**src/rtl/wb_port_arbiter.sv**
```systemverilog
// Writeback port arbiter: three result sources (ALU/link, load return, muldiv)
// share the single register-file write port. Fixed priority s0 > s1 > s2, with
// starvation promotion for s1/s2 and a registered writeback stage.
module wb_port_arbiter #(
    parameter int unsigned WIDTH        = 32,
    parameter int unsigned STARVE_LIMIT = 8,
    parameter int unsigned CW           = 8
) (
    input  logic             clk,
    input  logic             reset,

    input  logic             s0_valid,
    input  logic [4:0]       s0_rd,
    input  logic [WIDTH-1:0] s0_data,
    output logic             s0_ready,

    input  logic             s1_valid,
    input  logic [4:0]       s1_rd,
    input  logic [WIDTH-1:0] s1_data,
    output logic             s1_ready,

    input  logic             s2_valid,
    input  logic [4:0]       s2_rd,
    input  logic [WIDTH-1:0] s2_data,
    output logic             s2_ready,

    output logic             wb_we,
    output logic [4:0]       wb_rd,
    output logic [WIDTH-1:0] wb_data,
    output logic [1:0]       wb_src
);

    // Same encoding as the result-select control.
    localparam logic [1:0] SrcAlu = 2'b00;
    localparam logic [1:0] SrcMem = 2'b01;
    localparam logic [1:0] SrcMdu = 2'b10;

    localparam logic [CW-1:0] Limit = CW'(STARVE_LIMIT);

    logic [CW-1:0] cnt1_q, cnt1_d;
    logic [CW-1:0] cnt2_q, cnt2_d;

    logic st1, st2;
    logic gnt0, gnt1, gnt2;
    logic xfer;

    logic             wb_we_q,   wb_we_d;
    logic [4:0]       wb_rd_q,   wb_rd_d;
    logic [WIDTH-1:0] wb_data_q, wb_data_d;
    logic [1:0]       wb_src_q,  wb_src_d;

    assign st1 = (cnt1_q == Limit);
    assign st2 = (cnt2_q == Limit);

    // Grant: promoted s1, promoted s2, then plain s0 > s1 > s2; nothing during reset.
    always_comb begin
        gnt0 = 1'b0;
        gnt1 = 1'b0;
        gnt2 = 1'b0;
        if (!reset) begin
            if (st1 && s1_valid) begin
                gnt1 = 1'b1;
            end else if (st2 && s2_valid) begin
                gnt2 = 1'b1;
            end else if (s0_valid) begin
                gnt0 = 1'b1;
            end else if (s1_valid) begin
                gnt1 = 1'b1;
            end else if (s2_valid) begin
                gnt2 = 1'b1;
            end
        end
    end

    assign s0_ready = gnt0;
    assign s1_ready = gnt1;
    assign s2_ready = gnt2;
    assign xfer     = gnt0 | gnt1 | gnt2;

    // Starvation counters: count consecutive denied cycles, saturating at the limit.
    always_comb begin
        cnt1_d = cnt1_q;
        cnt2_d = cnt2_q;
        if (!s1_valid || gnt1) begin
            cnt1_d = '0;
        end else if (cnt1_q != Limit) begin
            cnt1_d = cnt1_q + CW'(1);
        end
        if (!s2_valid || gnt2) begin
            cnt2_d = '0;
        end else if (cnt2_q != Limit) begin
            cnt2_d = cnt2_q + CW'(1);
        end
    end

    // Counter state.
    always_ff @(posedge clk) begin
        if (reset) begin
            cnt1_q <= '0;
            cnt2_q <= '0;
        end else begin
            cnt1_q <= cnt1_d;
            cnt2_q <= cnt2_d;
        end
    end

    // Writeback next state: load the winner; otherwise drop we and hold the rest.
    always_comb begin
        wb_we_d   = 1'b0;
        wb_rd_d   = wb_rd_q;
        wb_data_d = wb_data_q;
        wb_src_d  = wb_src_q;
        if (gnt0) begin
            wb_rd_d   = s0_rd;
            wb_data_d = s0_data;
            wb_src_d  = SrcAlu;
        end else if (gnt1) begin
            wb_rd_d   = s1_rd;
            wb_data_d = s1_data;
            wb_src_d  = SrcMem;
        end else if (gnt2) begin
            wb_rd_d   = s2_rd;
            wb_data_d = s2_data;
            wb_src_d  = SrcMdu;
        end
        // x0 writes complete the handshake but never reach the register file.
        if (xfer) begin
            wb_we_d = (wb_rd_d != 5'd0);
        end
    end

    // Writeback output register; reset discards any transfer in the same cycle.
    always_ff @(posedge clk) begin
        if (reset) begin
            wb_we_q   <= 1'b0;
            wb_rd_q   <= '0;
            wb_data_q <= '0;
            wb_src_q  <= SrcAlu;
        end else begin
            wb_we_q   <= wb_we_d;
            wb_rd_q   <= wb_rd_d;
            wb_data_q <= wb_data_d;
            wb_src_q  <= wb_src_d;
        end
    end

    assign wb_we   = wb_we_q;
    assign wb_rd   = wb_rd_q;
    assign wb_data = wb_data_q;
    assign wb_src  = wb_src_q;

endmodule

```
**config.mk**
```make
export PLATFORM = ihp-sg13g2
export DESIGN_NAME = wb_port_arbiter
export DESIGN_NICKNAME = d
export VERILOG_FILES = /design/src/rtl/wb_port_arbiter.sv
export SDC_FILE = /design/constraint.sdc
export NUM_CORES = 1
export LEC_CHECK = 0
export BUFFER_PORTS_ARGS = -buffer_cell sg13g2_buf_2
export CORE_ASPECT_RATIO = 0.9
export CORE_MARGIN = 24
export CORE_UTILIZATION = 30
export DETAILED_ROUTE_END_ITERATION = 10
export PLACE_DENSITY = 0.64
export SLEW_MARGIN = 20
export SYNTH_ARGS = -nofsm -noshare
export SYNTH_HDL_FRONTEND = slang
export SYNTH_SLANG_ARGS = --single-unit
```
**constraint.sdc**
```tcl
create_clock -name clk -period 1.76 [get_ports clk]
set_input_delay 0.088 -clock clk [delete_from_list [all_inputs] [get_ports clk]]
set_output_delay 0.088 -clock clk [all_outputs]
set_load 0.05 [all_outputs]
```
**ihp-sg13g2_excerpts/config.mk**
```make
# Excerpt of ihp-sg13g2/config.mk
# The design's config.mk overrides what is set with ?=.
export DONT_USE_CELLS += \
sg13g2_lgcp_1 \
sg13g2_sighold \
sg13g2_slgcp_1 \
sg13g2_dfrbp_2
export IO_PLACER_V ?= Metal2
export IO_PLACER_H ?= Metal3
export CORE_MARGIN ?= 17.5
export PLACE_DENSITY ?= 0.65
export MIN_ROUTING_LAYER    ?= Metal2
export MAX_ROUTING_LAYER    ?= Metal5
```
**ihp-sg13g2_excerpts/tech.lef**
```lef
# Excerpt of ihp-sg13g2/lef/sg13g2_tech.lef
LAYER Metal1
  TYPE ROUTING ;
  DIRECTION HORIZONTAL ;
  PITCH 0.42 ;
  WIDTH 0.16 ;
END Metal1
LAYER Metal2
  TYPE ROUTING ;
  DIRECTION VERTICAL ;
  PITCH 0.48 ;
  WIDTH 0.20 ;
END Metal2
LAYER Metal3
  TYPE ROUTING ;
  DIRECTION HORIZONTAL ;
  PITCH 0.42 ;
  WIDTH 0.20 ;
END Metal3
LAYER Metal4
  TYPE ROUTING ;
  DIRECTION VERTICAL ;
  PITCH 0.48 ;
  WIDTH 0.20 ;
END Metal4
LAYER Metal5
  TYPE ROUTING ;
  DIRECTION HORIZONTAL ;
  PITCH 0.42 ;
  WIDTH 0.20 ;
END Metal5
# Excerpt of ihp-sg13g2/lef/sg13g2_stdcell.lef
SITE CoreSite
  CLASS CORE ;
  SIZE 0.48 BY 3.78 ;
END CoreSite
```
**ihp-sg13g2_excerpts/setRC.tcl**
```tcl
# Excerpt of ihp-sg13g2/setRC.tcl
# Resistance in kohm and capacitance in pF, per um of wire. Final timing uses extracted values instead.
set_layer_rc -layer Metal2 -resistance 2.53519E-03 -capacitance 1.69121E-04
set_layer_rc -layer Metal3 -resistance 1.54329E-03 -capacitance 1.82832E-04
set_layer_rc -layer Metal4 -resistance 6.31424E-04 -capacitance 1.66454E-04
set_layer_rc -layer Metal5 -resistance 6.84051E-04 -capacitance 8.57431E-05
set_wire_rc -signal -resistance 2.07259E-03 -capacitance 1.73072E-04
set_wire_rc -clock -resistance 2.48603E-03 -capacitance 1.44812E-04
```
**ihp-sg13g2_excerpts/cells.lib**
```liberty
/* An excerpt, not the whole library; the values are those that the flow read. Cells: for some kinds
   of gate, the type with the most instances after synthesis (run 1). Some cells of the worst setup
   path after synthesis (run 1) are included. Delay tables are given for some arcs of that path.
   Other cells, attributes and tables are omitted. */
/* ihp-sg13g2/lib/sg13g2_stdcell_typ_1p20V_25C.lib */
library (sg13g2_stdcell_typ_1p20V_25C) {
  delay_model : table_lookup;
  capacitive_load_unit (1,pf);
  leakage_power_unit : "1pW";
  time_unit : "1ns";
  voltage_unit : "1V";
  input_threshold_pct_fall : 50;
  input_threshold_pct_rise : 50;
  nom_temperature : 25;
  nom_voltage : 1.2;
  output_threshold_pct_fall : 50;
  output_threshold_pct_rise : 50;
  slew_lower_threshold_pct_fall : 20;
  slew_lower_threshold_pct_rise : 20;
  slew_upper_threshold_pct_fall : 80;
  slew_upper_threshold_pct_rise : 80;
  operating_conditions (sg13g2_stdcell_typ_1p20V_25C) {
    process : 1;
    temperature : 25;
    voltage : 1.2;
  }
  lu_table_template (TIMING_DELAY_7x7ds1) {
    variable_1 : input_net_transition;
    variable_2 : total_output_net_capacitance;
  }
  cell (sg13g2_a21oi_2) {
    area : 14.5152;
    pin (Y) {
      direction : "output";
      function : "!((A1*A2)+B1)";
      max_capacitance : 0.6;
      timing () {
        related_pin : "A1";
        timing_sense : negative_unate;
        timing_type : combinational;
        cell_rise (TIMING_DELAY_7x7ds1) {
          index_1 ("0.0186, 0.0966, 0.174, 0.3294, 0.6408, 1.263, 2.5074");
          index_2 ("0.001, 0.0468, 0.078, 0.1296, 0.216, 0.36, 0.6");
          values ( \
            "0.0426892, 0.17852, 0.269002, 0.418546, 0.668609, 1.08553, 1.78121", \
            "0.0672979, 0.210893, 0.301835, 0.45173, 0.702437, 1.11971, 1.81559", \
            "0.0802396, 0.238021, 0.330107, 0.480263, 0.7311, 1.14825, 1.84389", \
            "0.0951889, 0.285704, 0.384, 0.537452, 0.789222, 1.20678, 1.90207", \
            "0.110399, 0.361723, 0.476112, 0.64425, 0.905577, 1.32634, 2.02224", \
            "0.124845, 0.46811, 0.612654, 0.813549, 1.10723, 1.55231, 2.25791", \
            "0.1438, 0.608124, 0.804323, 1.06648, 1.4228, 1.93615, 2.69882" \
          );
        }
      }
    }
    pin (A1) {
      direction : "input";
      capacitance : 0.00581304;
    }
    pin (A2) {
      direction : "input";
      capacitance : 0.00608028;
    }
    pin (B1) {
      direction : "input";
      capacitance : 0.00564011;
    }
  }
  cell (sg13g2_dfrbpq_1) {
    area : 48.9888;
    cell_leakage_power : 510.516;
    pin (Q) {
      direction : "output";
      function : "IQ";
      max_capacitance : 0.3;
    }
    pin (CLK) {
      direction : "input";
      capacitance : 0.00276968;
    }
    pin (D) {
      direction : "input";
      capacitance : 0.00141962;
    }
    pin (RESET_B) {
      direction : "input";
      capacitance : 0.00508666;
    }
    ff (IQ,IQN) {
      clear : "RESET_B'";
      clocked_on : "CLK";
      next_state : "D";
    }
  }
  cell (sg13g2_mux2_1) {
    area : 18.144;
    cell_leakage_power : 246.339;
    pin (X) {
      direction : "output";
      function : "(!S*A0)+(S*A1)";
      max_capacitance : 0.3;
    }
    pin (A0) {
      direction : "input";
      capacitance : 0.00278055;
    }
    pin (A1) {
      direction : "input";
      capacitance : 0.00288461;
    }
    pin (S) {
      direction : "input";
      capacitance : 0.00505031;
    }
  }
  cell (sg13g2_nand2_1) {
    area : 7.2576;
    cell_leakage_power : 81.2456;
    pin (Y) {
      direction : "output";
      function : "!(A*B)";
      max_capacitance : 0.3;
    }
    pin (A) {
      direction : "input";
      capacitance : 0.00288593;
    }
    pin (B) {
      direction : "input";
      capacitance : 0.00297812;
    }
  }
  cell (sg13g2_nor3_2) {
    area : 16.3296;
    pin (Y) {
      direction : "output";
      function : "!(A+B+C)";
      max_capacitance : 0.6;
      timing () {
        related_pin : "A";
        timing_sense : negative_unate;
        timing_type : combinational;
        cell_rise (TIMING_DELAY_7x7ds1) {
          index_1 ("0.0186, 0.0966, 0.174, 0.3294, 0.6408, 1.263, 2.5074");
          index_2 ("0.001, 0.0468, 0.078, 0.1296, 0.216, 0.36, 0.6");
          values ( \
            "0.0698204, 0.274513, 0.411829, 0.638429, 1.01783, 1.65016, 2.70379", \
            "0.0948904, 0.301871, 0.439684, 0.66699, 1.04692, 1.67923, 2.73304", \
            "0.109775, 0.323608, 0.461461, 0.688967, 1.06903, 1.70201, 2.75691", \
            "0.128533, 0.362803, 0.502901, 0.731004, 1.11134, 1.74478, 2.79978", \
            "0.149125, 0.428172, 0.57874, 0.814054, 1.19694, 1.83053, 2.88534", \
            "0.168562, 0.527175, 0.698296, 0.957682, 1.35908, 2.00138, 3.05584", \
            "0.199321, 0.666973, 0.881741, 1.18385, 1.63132, 2.31513, 3.39595" \
          );
        }
      }
    }
    pin (A) {
      direction : "input";
      capacitance : 0.00575969;
    }
    pin (B) {
      direction : "input";
      capacitance : 0.0057518;
    }
    pin (C) {
      direction : "input";
      capacitance : 0.00557185;
    }
  }
}
```
# Yosys cells after proc, flatten, opt, wreduce, memory -nomap -nowiden
# Index checks and enable logic that the tools add are counted.
# op_classes
addsub	2
eq_ne	4
muxes	23
bitwise_logic	3
reduce_logical	14
# op_table
op	n
$mux 32	3
$mux 1	17
$add 8x1->8 const B	2
$eq 8x4->1 const B	2
$ne 8x4->1 const B	2
$mux 5	3
$reduce_or 2->1	4
$reduce_bool 5->1	1
$reduce_bool 3->1	1
$reduce_or 3->1	1
$logic_and 1x1->1	2
$logic_not 1->1	2
$logic_or 1x1->1	2
$or 1x1->1	2
$reduce_bool 2->1	1
$not 1->1	1
# totals
regBits	56
inputBits	116
out_inout_bits	43
word_cells	53

# Depth between registers and ports, before layout
# Gate-level depths: netlist (run 1).
# logic_depth
ltp_word	10
depth_mapped	9
depth_no_buf	8

# Worst setup path after synthesis (run 1)
# OpenSTA, ideal clock, no wires.
# synth_timing
path_kind	register -> register
start	register cnt2_q[0]
end	register wb_data_q[10], in the netlist wb_data[10]
setup_time_ns	0.128
arrival_ns	1.344
t_required_ns	1.632
slack_ns	0.288
path_stages_with_launch	10
path_buffers	2
period_less_slack_ns	1.472
cell_sequence	dfrbpq_1 > nor4_2 > nand4_1 > a22oi_1 > buf_4 > inv_4 > nor3_2 > buf_8 > nand2_2 > a21oi_2
# synth_between
elab_chain_len	7
word_cells_on_any_way	14
classes_between	eq/ne (1); mux (11); reduce/logical (2)
# synth_lines
element	line_no	text
start, declared	41	logic [CW-1:0] cnt2_q, cnt2_d;
start signal, assigned	103	cnt2_q <= cnt2_d;
$eq 8x4->1 *	53	assign st2 = (cnt2_q == Limit);
$logic_and 1x1->1 *	63	end else if (st2 && s2_valid) begin
$mux 1 *	63	
$mux 1 *	61	if (st1 && s1_valid) begin
$mux 1 *	60	if (!reset) begin
named net s1_ready	20	output logic s1_ready,
$mux 32	117	end else if (gnt1) begin
$mux 32	113	if (gnt0) begin
end signal, assigned	142	wb_data_q <= wb_data_d;
end, declared	49	logic [WIDTH-1:0] wb_data_q, wb_data_d;
# Mark *: on every way through the listed nets, which the timed path passes. The rest lies on a longest branch.
# A chain may end at the register's enable or synchronous reset.

# Worst setup path after layout (run 1)
# layout_timing
start	register cnt2_q[0]
end	register wb_data_q[13], in the netlist wb_data[13]
# layout_between
elab_chain_len	7
word_cells_on_any_way	14
classes_between	eq/ne (1); mux (11); reduce/logical (2)
# layout_lines
element	line_no
$eq 8x4->1 *	53
$logic_and 1x1->1 *	63
$mux 1	63
$mux 1	61
$mux 1	60
$mux 32	117
$mux 32	113
# Every way passes the cells marked *; elsewhere a longest branch is shown, timed or not.

# Cells and area after synthesis (run 1), for the excerpt's cell types
# synth_cell_usage
cell_type	n	area_um2
mux2_1	69	1251.9
dfrbpq_1	56	2743.4
nand2_1	41	297.6
a21oi_2	29	420.9
nor3_2	1	16.3
types not in the excerpt (27)	166	1627.5
all cells	362	6357.6

# Worst setup path after synthesis (run 1), arc by arc
# OpenSTA, ideal clock, no wires.
# synth_path_start
path_kind	register -> register
launch_clock_arrival_ns	0.0000
# synth_arcs
cell_type	pins	edges	input_slew_ns	fanout	load_cap_pF	cell_delay_ns	t_out_ns
dfrbpq_1	CLK -> Q	rise -> fall	0.0000	5	0.0201	0.1920	0.1920
nor4_2	B -> Y	fall -> rise	0.0692	2	0.0062	0.1543	0.3463
nand4_1	D -> Y	rise -> fall	0.1172	3	0.0091	0.1795	0.5258
a22oi_1	A1 -> Y	fall -> rise	0.1388	1	0.0039	0.1093	0.6351
buf_4	A -> X	rise -> rise	0.0744	8	0.0390	0.1320	0.7671
inv_4	A -> Y	rise -> fall	0.0568	2	0.0558	0.0657	0.8328
nor3_2	A -> Y	fall -> rise	0.0541	6	0.0354	0.2358	1.0686
buf_8	A -> X	rise -> rise	0.2578	10	0.0595	0.1621	1.2307
nand2_2	B -> Y	rise -> fall	0.0520	1	0.0059	0.0549	1.2856
a21oi_2	A1 -> Y	fall -> rise	0.0632	1	0.0014	0.0580	1.3436
# synth_path_end
arrival_ns	1.3436
t_required_ns	1.6317
slack_ns	0.2881

==> impl_metrics.py, run 1 <==
metrics = {
    "die": {
        "tapCellCount": 0,
        "ios": 159,
        "core_um2": 20300,
        "fp.dieW_um": 201,
        "start_util": 0.314,
        "die_area_um2": 37500,
        "die_h_um": 186,
        "rows": 35,
    },
    "power_and_ir_drop": {
        "power_density_nw_per_um2": 361,
        "clkPwrFrac": 0.219,
        "combPwrFrac": 0.185,
        "p_leak_nw": 776,
        "p_sw_w": 0.000641,
        "internal-power_w": 0.00244,
        "sw_frac_of_total": 0.208,
        "pwr-share-seq": 0.596,
        "vdd_drop_max_mv": 7.39,
    },
    "sta": {
        "hold_violations": 0,
        "fin_worst_skew_ps": 2.69,
        "slew_violations": 0,
        "fin_crit_sh": 0.921,
        "fin_ws_ps": 139,
        "worstMarginPinSlew_ps": 310,
        "fanout_violations": 0,
        "setup_tns_ps": 0,
        "setup_viol": 0,
        "whs_ps": 104,
        "max_slew_margin": 0.876,
        "max_clock_freq_ghz": 0.617,
        "grt_setup_unrepaired": "false",
        "finalCriticalPeriod_ps": 1620,
    },
    "clock_tree": {
        "cts_hold_buf": 0,
        "root_buffer": "buf_8",
        "clock_latency_ps": 180,
        "cts_tree": "done",
        "clock_path_buffers": 2,
        "clk_pin_slew_ps": 30,
        "clock_sinks": 56,
        "cts-htree-levels": 3,
        "cts_buffers": 9,
    },
    "routing": {
        "routed_via_density": 5.04,
        "drtIter0Drc": 76,
        "drt.antenna.violating_nets": 0,
        "wirelength_um": 16000,
        "routedWlPerCell_um": 26.8,
        "drc": 0,
        "vias": 3015,
        "drt_first_pass_iters": 4,
    },
    "cells_and_area": {
        "nNetsFinal": 716,
        "diodes": 0,
        "final_cell_area_um2": 8550,
        "drive_above_1_share": 0.416,
        "area_delta_synth_final_pct": 34.4,
    },
    "run_status": {
        "outcome": "finished, final reports clean",
    },
    "critical_path": {
        "cpMaxStageDelayCell": "dfrbpq_1",
        "crit_chain": "nor4_2 > nand4_1 > a22oi_1 > buf_4 > buf_4 > mux2_1 > mux2_1 > nand2_1 > a21oi_2",
        "critPathCaptureType": "flip-flop",
        "cp.required_ps": 1810,
        "cp_max_fo": 8,
        "worstSetupStartpointType": "flip-flop",
        "arrival_ps": 1670,
        "worst-setup-path-type": "flip-flop to flip-flop",
        "cpPeakStageDelay_ps": 210,
    },
    "yosys": {
        "yosysSeqAreaShare": 0.432,
        "ys_types": 32,
        "synth_ff_type": "dfrbpq_1",
        "syn_area_um2": 6360,
        "syn_inst": 362,
        "ys_ff_latch": 56,
        "synth-warning-count": 1,
        "syn_area_per_cell_um2": 17.6,
    },
    "placed_design": {
        "hpwl_um": 14000,
        "port_buffers": 158,
        "dp_slack_ps": 83.1,
        "place_area_um2": 8270,
        "gp_congestion": 0.589,
    },
    "worst_hold_path": {
        "hp-class": "input port to flip-flop",
    },
    "grt": {
        "grt_pass1_wl_um": 23200,
        "grt_max_degree": 9,
        "overflow": 0,
        "first_global_vias": 3329,
        "antenna_found_initial": 0,
        "grt_usage": 0.0559,
    },
    "run": {
        "cap_viol_max_count": 0,
    },
}
-- per-layer routing --
metal,wire length (um),global-route usage,part of all wire
Metal5,0,0,0
Metal4,266,0.000836,0.017
Metal3,7510,0.0972,0.47
Metal2,8250,0.129,0.51
-- critical path: cells and delay by family, from the launching register on --
family                 cells  cell delay [ps]
and+or+nand+nor            3              420
buffers and inverters      2              320
muxes                      2              290
AOI/OAI and AO/OA          2              260
DFF                        1              210
-- power by group through the flow --
| stage | sequential, W | clock (W) | combinational (W) |
|---|---|---|---|
| after floorplan | 0.00195 | 0 | 0.000261 |
| after global placement | 0.00185 | 0 | 0.000563 |
| after detailed placement | 0.00185 | 0 | 0.000568 |
| after CTS | 0.00184 | 0.000709 | 0.000570 |
| after global routing | 0.00184 | 0.000753 | 0.000618 |
| final | 0.00184 | 0.000676 | 0.000570 |
-- cells in the final DEF (no fill, tap or decap), types with 6 or more instances in the layout --
master,Yosys,routed
a21oi_1,14,14
a21oi_2,29,29
buf_1,11,18
buf_2,4,167
buf_8,3,14
dfrbpq_1,56,56
inv_1,16,16
mux2_1,69,69
nand2_1,41,41
nand2_2,29,29
nand3_1,6,6
nor2_1,29,29
o21ai_1,7,7
tiehi,1,56
xnor2_1,6,6
xor2_1,8,8
-- synth_stat cells (2+ instances only) --
library cell,number,area [um2]
mux2_1,69,1250
dfrbpq_1,56,2740
nand2_1,41,298
a21oi_2,29,421
nand2_2,29,316
nor2_1,29,210
inv_1,16,87.1
a21oi_1,14,127
buf_1,11,79.8
xor2_1,8,116
o21ai_1,7,63.5
nand3_1,6,54.4
xnor2_1,6,87.1
buf_4,5,72.6
nand4_1,5,54.4
buf_2,4,36.3
and2_1,3,27.2
buf_8,3,70.8
nor3_1,3,27.2
nand2b_1,2,18.1
nor2b_1,2,18.1
nor4_1,2,21.8
nor4_2,2,43.5
or2_1,2,18.1
-- path summary, 6_finish.rpt --
| check | slack [ps] | end | startpoint | depth (start not counted) |
|---|---|---|---|---|
| worst min-delay path | 100 | wb_rd[2] | s0_rd[2] | 3 |
| worst min register to register | 290 | wb_data[13] | wb_data[13] | 2 |
| worst max register to register | 140 | wb_data[13] | cnt2_q[0] | 9 |
| worst max-delay path | 140 | wb_data[13] | cnt2_q[0] | 9 |
-- stage by stage --
stage / std cells / utilization / total power, W
floorplan: 417 / - / 0.00221
global placement: 586 / 0.408 / 0.00241
detailed placement: 586 / 0.408 / 0.00242
CTS: 595 / 0.419 / 0.00312
global route: 598 / 0.422 / 0.00321
finish: 598 / 0.422 / 0.00308
-- kinds of logic after synthesis --
logic type                after synthesis  synth area share
muxes                                  69             0.197
DFF                                    56             0.432
buffers and inverters                  41            0.0574
xor gates and xnor gates               14            0.0320
and+or+nand+nor                       129             0.181
other                                   1           0.00114
AOI/OAI and AO/OA                      52             0.100
-- final cells by class --
type,instances,area [um2]
clock buffers,9,212
fillers,1296,11700
inverters,18,105
multi-input cells,264,3240
flip-flops and latches,56,2740
tie cells,56,406
repair buffers,195,1840
-- sequential cells by signal (all words and copies together), names as in the netlist --
register and flops:
cnt1_q 8, cnt2_q 8, wb_data 32, wb_rd 5, wb_src 2, wb_we 1
-- what timing repair did --
| item | 4_1_cts | 5_1_grt |
|---|---|---|
| resized for setup | 0 | 6 |
| setup buffers | 0 | 3 |
| setup endpoints to repair | 0 | 30 |
Note: power is estimated with default switching activity, not from simulation.
==> run 2: changes to the inputs <==
--- a/config.mk
+++ b/config.mk
@@ -8,9 +8,9 @@
 export BUFFER_PORTS_ARGS = -buffer_cell sg13g2_buf_2
 export CORE_ASPECT_RATIO = 0.9
 export CORE_MARGIN = 24
-export CORE_UTILIZATION = 30
+export CORE_UTILIZATION = 45
 export DETAILED_ROUTE_END_ITERATION = 10
-export PLACE_DENSITY = 0.64
+export PLACE_DENSITY = 0.85
 export SLEW_MARGIN = 20
 export SYNTH_ARGS = -nofsm -noshare
 export SYNTH_HDL_FRONTEND = slang
==> run 2 against run 1 <==
Effect of this change:
- clock-buffer cell count did not move
- power fell by 7.5%
- critical path type unchanged
- combinational power fell by 1%
- via count rose by 4.8%
- clock skew rose by 4.0 ps
- global-route usage rose by 1.9 points
==> impl_metrics.py, run 2 (same netlist as run 1, synthesis figures left out) <==
metrics = {
    "die": {
        "tapCellCount": 0,
        "die_h_um": 161,
        "die_area_um2": 27900,
        "start_util": 0.463,
        "rows": 29,
        "fp.dieW_um": 173,
        "ios": 159,
        "core_um2": 13700,
    },
    "run_status": {
        "outcome": "finished, final reports clean",
    },
    "routing": {
        "vias": 3160,
        "drt-metal2-wl_um": 8520,
        "top_layer_used": "Metal4",
        "routed-wl-metal4_um": 384,
        "drt.antenna.violating_nets": 0,
        "routedWlPerCell_um": 26.5,
        "wl_metal3_um": 7040,
        "drtIter0Drc": 147,
        "routed_via_density": 5.26,
        "drt_first_pass_iters": 4,
        "wirelength_um": 15900,
        "drc": 0,
    },
    "sta": {
        "fin_worst_skew_ps": 6.65,
        "finalCriticalPeriod_ps": 1670,
        "fin_crit_sh": 0.950,
        "fin_ws_ps": 87.5,
        "worstMarginPinSlew_ps": 327,
        "setup_viol": 0,
        "max_clock_freq_ghz": 0.598,
        "hold_violations": 0,
        "fanout_violations": 0,
        "max_slew_margin": 0.870,
        "slew_violations": 0,
    },
    "cells_and_area": {
        "area_delta_synth_final_pct": 32.4,
        "drive_above_1_share": 0.401,
        "largest_reg_flops": 32,
        "nNetsFinal": 719,
        "final_common_cell": "buf_2",
        "multiInputGateArea_um2": 3250,
        "diodes": 0,
        "n_fill_cell": 722,
        "seq_area_um2": 2740,
        "final_util": 0.613,
        "final_cell_mix": "buf_2 (165), mux2_1 (69), dfrbpq_1 (56), tiehi (56), nand2_1 (41)",
    },
    "clock_tree": {
        "clock_latency_ps": 240,
        "cts_tree": "done",
        "root_buffer": "buf_4",
        "cts_buffers": 9,
        "clock_sinks": 56,
        "clk_pin_slew_ps": 50,
        "clock_path_buffers": 2,
        "cts-htree-levels": 3,
    },
    "grt": {
        "grt_pass1_wl_um": 23400,
        "first_global_vias": 3380,
        "grt_usage": 0.0749,
        "grt_max_degree": 9,
        "overflow": 0,
        "antenna_found_initial": 0,
    },
    "worst_hold_path": {
        "hp-class": "input port to flip-flop",
    },
    "critical_path": {
        "cp_max_fo": 6,
        "critPathCaptureType": "flip-flop",
        "worst-setup-path-type": "flip-flop to flip-flop",
        "worstSetupStartpointType": "flip-flop",
        "arrival_ps": 1780,
        "cp.required_ps": 1860,
    },
    "run": {
        "cap_viol_max_count": 0,
    },
    "power_and_ir_drop": {
        "power_density_nw_per_um2": 339,
        "vdd_drop_max_mv": 8.42,
        "p_leak_nw": 384,
    },
    "placed_design": {
        "hpwl_um": 13500,
        "dp_slack_ps": 71.6,
        "gp_congestion": 0.621,
        "port_buffers": 158,
    },
}
## run 2: changes by cell type in the layout (fill, tap and decap cells not counted)
cell    change
buf_4       +5
nor4_1      -1
nor4_2      +1
buf_8      -12
buf_1      +12
buf_2       -2
## run 2: through the flow
step / total power [W] / instances / hold WS, ps / TNS, ps / area [um2]
2_1_floorplan: 0.00221 / 417 / 205 / 0 / 6760
3_3_place_gp: 0.00239 / 589 / 281 / 0 / 8240
3_5_place_dp: 0.00241 / 589 / 282 / 0 / 8240
4_1_cts: 0.00287 / 598 / 28.4 / 0 / 8370
5_1_grt: 0.00296 / 601 / 16.9 / -31.8 / 8420
6_report: 0.00285 / 601 / 42.2 / 0 / 8420
## run 2: power breakdown
part           internal (W)  switching (W)
sequential          0.00180      0.0000277
combinational      0.000244       0.000319
clock              0.000189       0.000272
## run 2: final cells by class
type	count	share of cell area
inverters	18	0.0125
tie cells	56	0.0483
repair buffers	198	0.211
multi-input cells	264	0.387
clock buffers	9	0.0155
flip-flops and latches	56	0.326
## run 2: per-layer routing
| layer | global-route usage | up-vias |
|---|---|---|
| Metal2 | 0.184 | 1410 |
| Metal3 | 0.123 | 64 |
| Metal5 | 0 | - |
| Metal4 | 0 | 0 |
| Metal1 | - | 1686 |
## run 2: path summary, 6_finish.rpt
kind | cells past startpoint | to | slack, ps | start
setup / recovery | 9 | wb_rd[1] | 90 | cnt2_q[0]
hold / removal | 3 | wb_rd[2] | 40 | s0_rd[2]
setup reg to reg | 9 | wb_rd[1] | 90 | cnt2_q[0]
hold reg to reg | 2 | wb_data[15] | 300 | wb_data[15]
## run 2: timing repair
item                       4_1_cts  5_1_grt
setup endpoints to repair        0       26
gates resized for setup          0        4
hold buffers                     0        0
setup buffers                    0        3
## run 2: critical path: stages (launching register included)
cell and delay [ps]:
dfrbpq_1 230, nor4_2 160, nand3_1 130, a221oi_1 240
buf_1 210, mux2_1 200, a21oi_1 150, buf_1 110
a21oi_1 30, nor2_1 80
==> run 3: changes to the inputs <==
--- a/config.mk
+++ b/config.mk
@@ -5,12 +5,13 @@
 export SDC_FILE = /design/constraint.sdc
 export NUM_CORES = 1
 export LEC_CHECK = 0
+export ABC_AREA = 1
 export BUFFER_PORTS_ARGS = -buffer_cell sg13g2_buf_2
 export CORE_ASPECT_RATIO = 0.9
 export CORE_MARGIN = 24
 export CORE_UTILIZATION = 45
 export DETAILED_ROUTE_END_ITERATION = 10
-export PLACE_DENSITY = 0.85
+export PLACE_DENSITY = 0.86
 export SLEW_MARGIN = 20
 export SYNTH_ARGS = -nofsm -noshare
 export SYNTH_HDL_FRONTEND = slang
==> run 3 against run 2 <==
Effect of this change:
- setup slack better by 95 ps
- critical endpoint is now wb_data[22]
- hold slack better by 19 ps
- die area is 3.6% lower
- clock power is 3% lower
- power hardly changed
- first-iteration DRC count is 26% higher
- highest routed layer unchanged
==> impl_metrics.py, run 3 <==
metrics = {
    "routing": {
        "vias": 3511,
        "drtIter0Drc": 185,
        "routedWlPerCell_um": 26.0,
        "wirelength_um": 16800,
        "drc": 0,
        "drt_first_pass_iters": 4,
        "routed_via_density": 5.42,
        "drt.antenna.violating_nets": 0,
    },
    "die": {
        "die_area_um2": 26800,
        "start_util": 0.468,
        "core_um2": 12900,
        "fp.dieW_um": 170,
        "tapCellCount": 0,
        "ios": 159,
        "rows": 28,
        "die_h_um": 158,
    },
    "grt": {
        "grt_pass1_wl_um": 24400,
        "antenna_found_initial": 0,
        "overflow": 0,
        "grt_max_degree": 9,
        "grt_usage": 0.0817,
        "first_global_vias": 3597,
    },
    "sta": {
        "slew_violations": 0,
        "finalCriticalPeriod_ps": 1580,
        "setup_tns_ps": 0,
        "fin_worst_skew_ps": 5.77,
        "hold_violations": 0,
        "max_slew_margin": 0.879,
        "max_clock_freq_ghz": 0.634,
        "fin_crit_sh": 0.896,
        "worstMarginPinSlew_ps": 303,
        "setup_viol": 0,
        "grt_setup_unrepaired": "false",
        "fanout_violations": 0,
    },
    "power_and_ir_drop": {
        "vdd_drop_max_mv": 5.44,
        "p_leak_nw": 343,
        "power_density_nw_per_um2": 359,
    },
    "critical_path": {
        "worst-setup-path-type": "flip-flop to flip-flop",
        "worstSetupStartpointType": "flip-flop",
        "r2r_cells": 11,
        "cp_max_fo": 8,
        "worstReg2RegStart": "cnt1_q[3]",
        "arrival_ps": 1680,
        "critPathCapture": "wb_data[22]",
        "r2r_end": "wb_data[22]",
        "critPathCaptureType": "flip-flop",
        "reg2reg_slack_ps": 180,
        "crit_start": "cnt1_q[3]",
        "cp.required_ps": 1860,
    },
    "yosys": {
        "ys_ff_latch": 56,
        "synth_area_leaders": "dfrbpq_1 (45%), a21oi_1 (11%), nand2b_1 (9.9%)",
        "synth_top_area_share": 0.455,
        "synth_most_common_cell": "a21oi_1",
        "syn_inst": 417,
        "synth_ff_type": "dfrbpq_1",
        "synth-warning-count": 1,
        "syn_area_um2": 6030,
        "syn_area_per_cell_um2": 14.5,
        "ys_types": 26,
        "yosysSeqAreaShare": 0.455,
        "netlist_top_cells_count": "a21oi_1 (70), nand2b_1 (66), dfrbpq_1 (56)",
        "synth_top_cell_by_area": "dfrbpq_1",
    },
    "cells_and_area": {
        "final_common_cell": "buf_2",
        "drive_above_1_share": 0.301,
        "final_cell_area_um2": 7940,
        "area_delta_synth_final_pct": 31.6,
        "final_cell_mix": "buf_2 (163), a21oi_1 (70), nand2b_1 (66), dfrbpq_1 (56), tiehi (56)",
        "diodes": 0,
        "largest_reg_flops": 32,
        "nNetsFinal": 766,
    },
    "clock_tree": {
        "root_buffer": "buf_4",
        "cts-htree-levels": 3,
        "clock_path_buffers": 2,
        "cts_tree": "done",
        "clock_latency_ps": 230,
        "cts_hold_buf": 0,
        "clk_pin_slew_ps": 50,
        "ctsResizeCount": 0,
        "clock_sinks": 56,
        "cts_buffers": 9,
        "post-cts-setup-buffers": 0,
    },
    "worst_hold_path": {
        "hp-class": "input port to flip-flop",
    },
    "run": {
        "cap_viol_max_count": 0,
    },
    "placed_design": {
        "hpwl_um": 14400,
        "place_area_um2": 7810,
        "gp_congestion": 0.598,
        "port_buffers": 158,
    },
    "run_status": {
        "outcome": "finished, final reports clean",
    },
}
## run 3: worst min path at each step
stage / startpoint / to / slack, ps / cells past startpoint
6_report: s0_data[19] / wb_data[19] / 60 / 3
5_1_grt: s0_data[20] / wb_data[20] / 30 / 3
4_1_cts: s0_data[11] / wb_data[11] / 40 / 3
3_5_place_dp: cnt1_q[0] / cnt1_q[0] / 270 / 1
3_3_place_gp: cnt1_q[0] / cnt1_q[0] / 270 / 1
2_1_floorplan: s0_rd[2] / wb_rd[2] / 210 / 2
## run 3: layout make-up
| cell class | count | area, um2 |
|---|---|---|
| sequential | 56 | 2740 |
| fill | 755 | 4960 |
| timing repair buffer | 194 | 1720 |
| multi-input combinational | 317 | 2840 |
| tie | 56 | 406 |
| inverter | 16 | 105 |
| clock buffer | 9 | 131 |
## run 3: metal layers
metal	GRT usage	vias up	wire (um)	part of all wire
Metal1	-	1846	-	-
Metal2	0.207	1567	9120	0.54
Metal5	0	-	0	0
Metal3	0.129	98	7340	0.44
Metal4	0	0	372	0.022
## run 3: power by group
group / switching (W) / total, W / internal (W)
combinational: 0.000350 / 0.000560 / 0.000210
clock: 0.000259 / 0.000448 / 0.000189
sequential: 0.0000286 / 0.00184 / 0.00182
## run 3: logic make-up after synthesis
group	synth area share
AND/OR/NAND/NOR	0.302
XOR/XNOR	0.00962
flip-flops	0.455
AO/OA/AOI/OAI	0.158
buffers and inverters	0.0740
other	0.00120
## run 3: worst max-delay path, cell delays in order (launching register included)
cell and delay (ps):
dfrbpq_1 200, inv_2 40, nor2_1 70, nand2_1 70
nor2_2 70, a21oi_2 140, nand2_2 90, buf_1 160
buf_1 200, buf_1 200, nand3_1 120, a21oi_1 100
## run 3: stage by stage
step           worst slack [ps]  hold slack [ps]  instances  total power, W  utilization
6_report                    183             61.0        648         0.00285        0.615
5_1_grt                    20.7             32.3        648         0.00297        0.615
3_5_place_dp                222              273        639         0.00242        0.605
3_3_place_gp                303              268        639         0.00241        0.605
4_1_cts                    98.2             44.1        648         0.00287        0.615
2_1_floorplan               507              212        472         0.00222            -
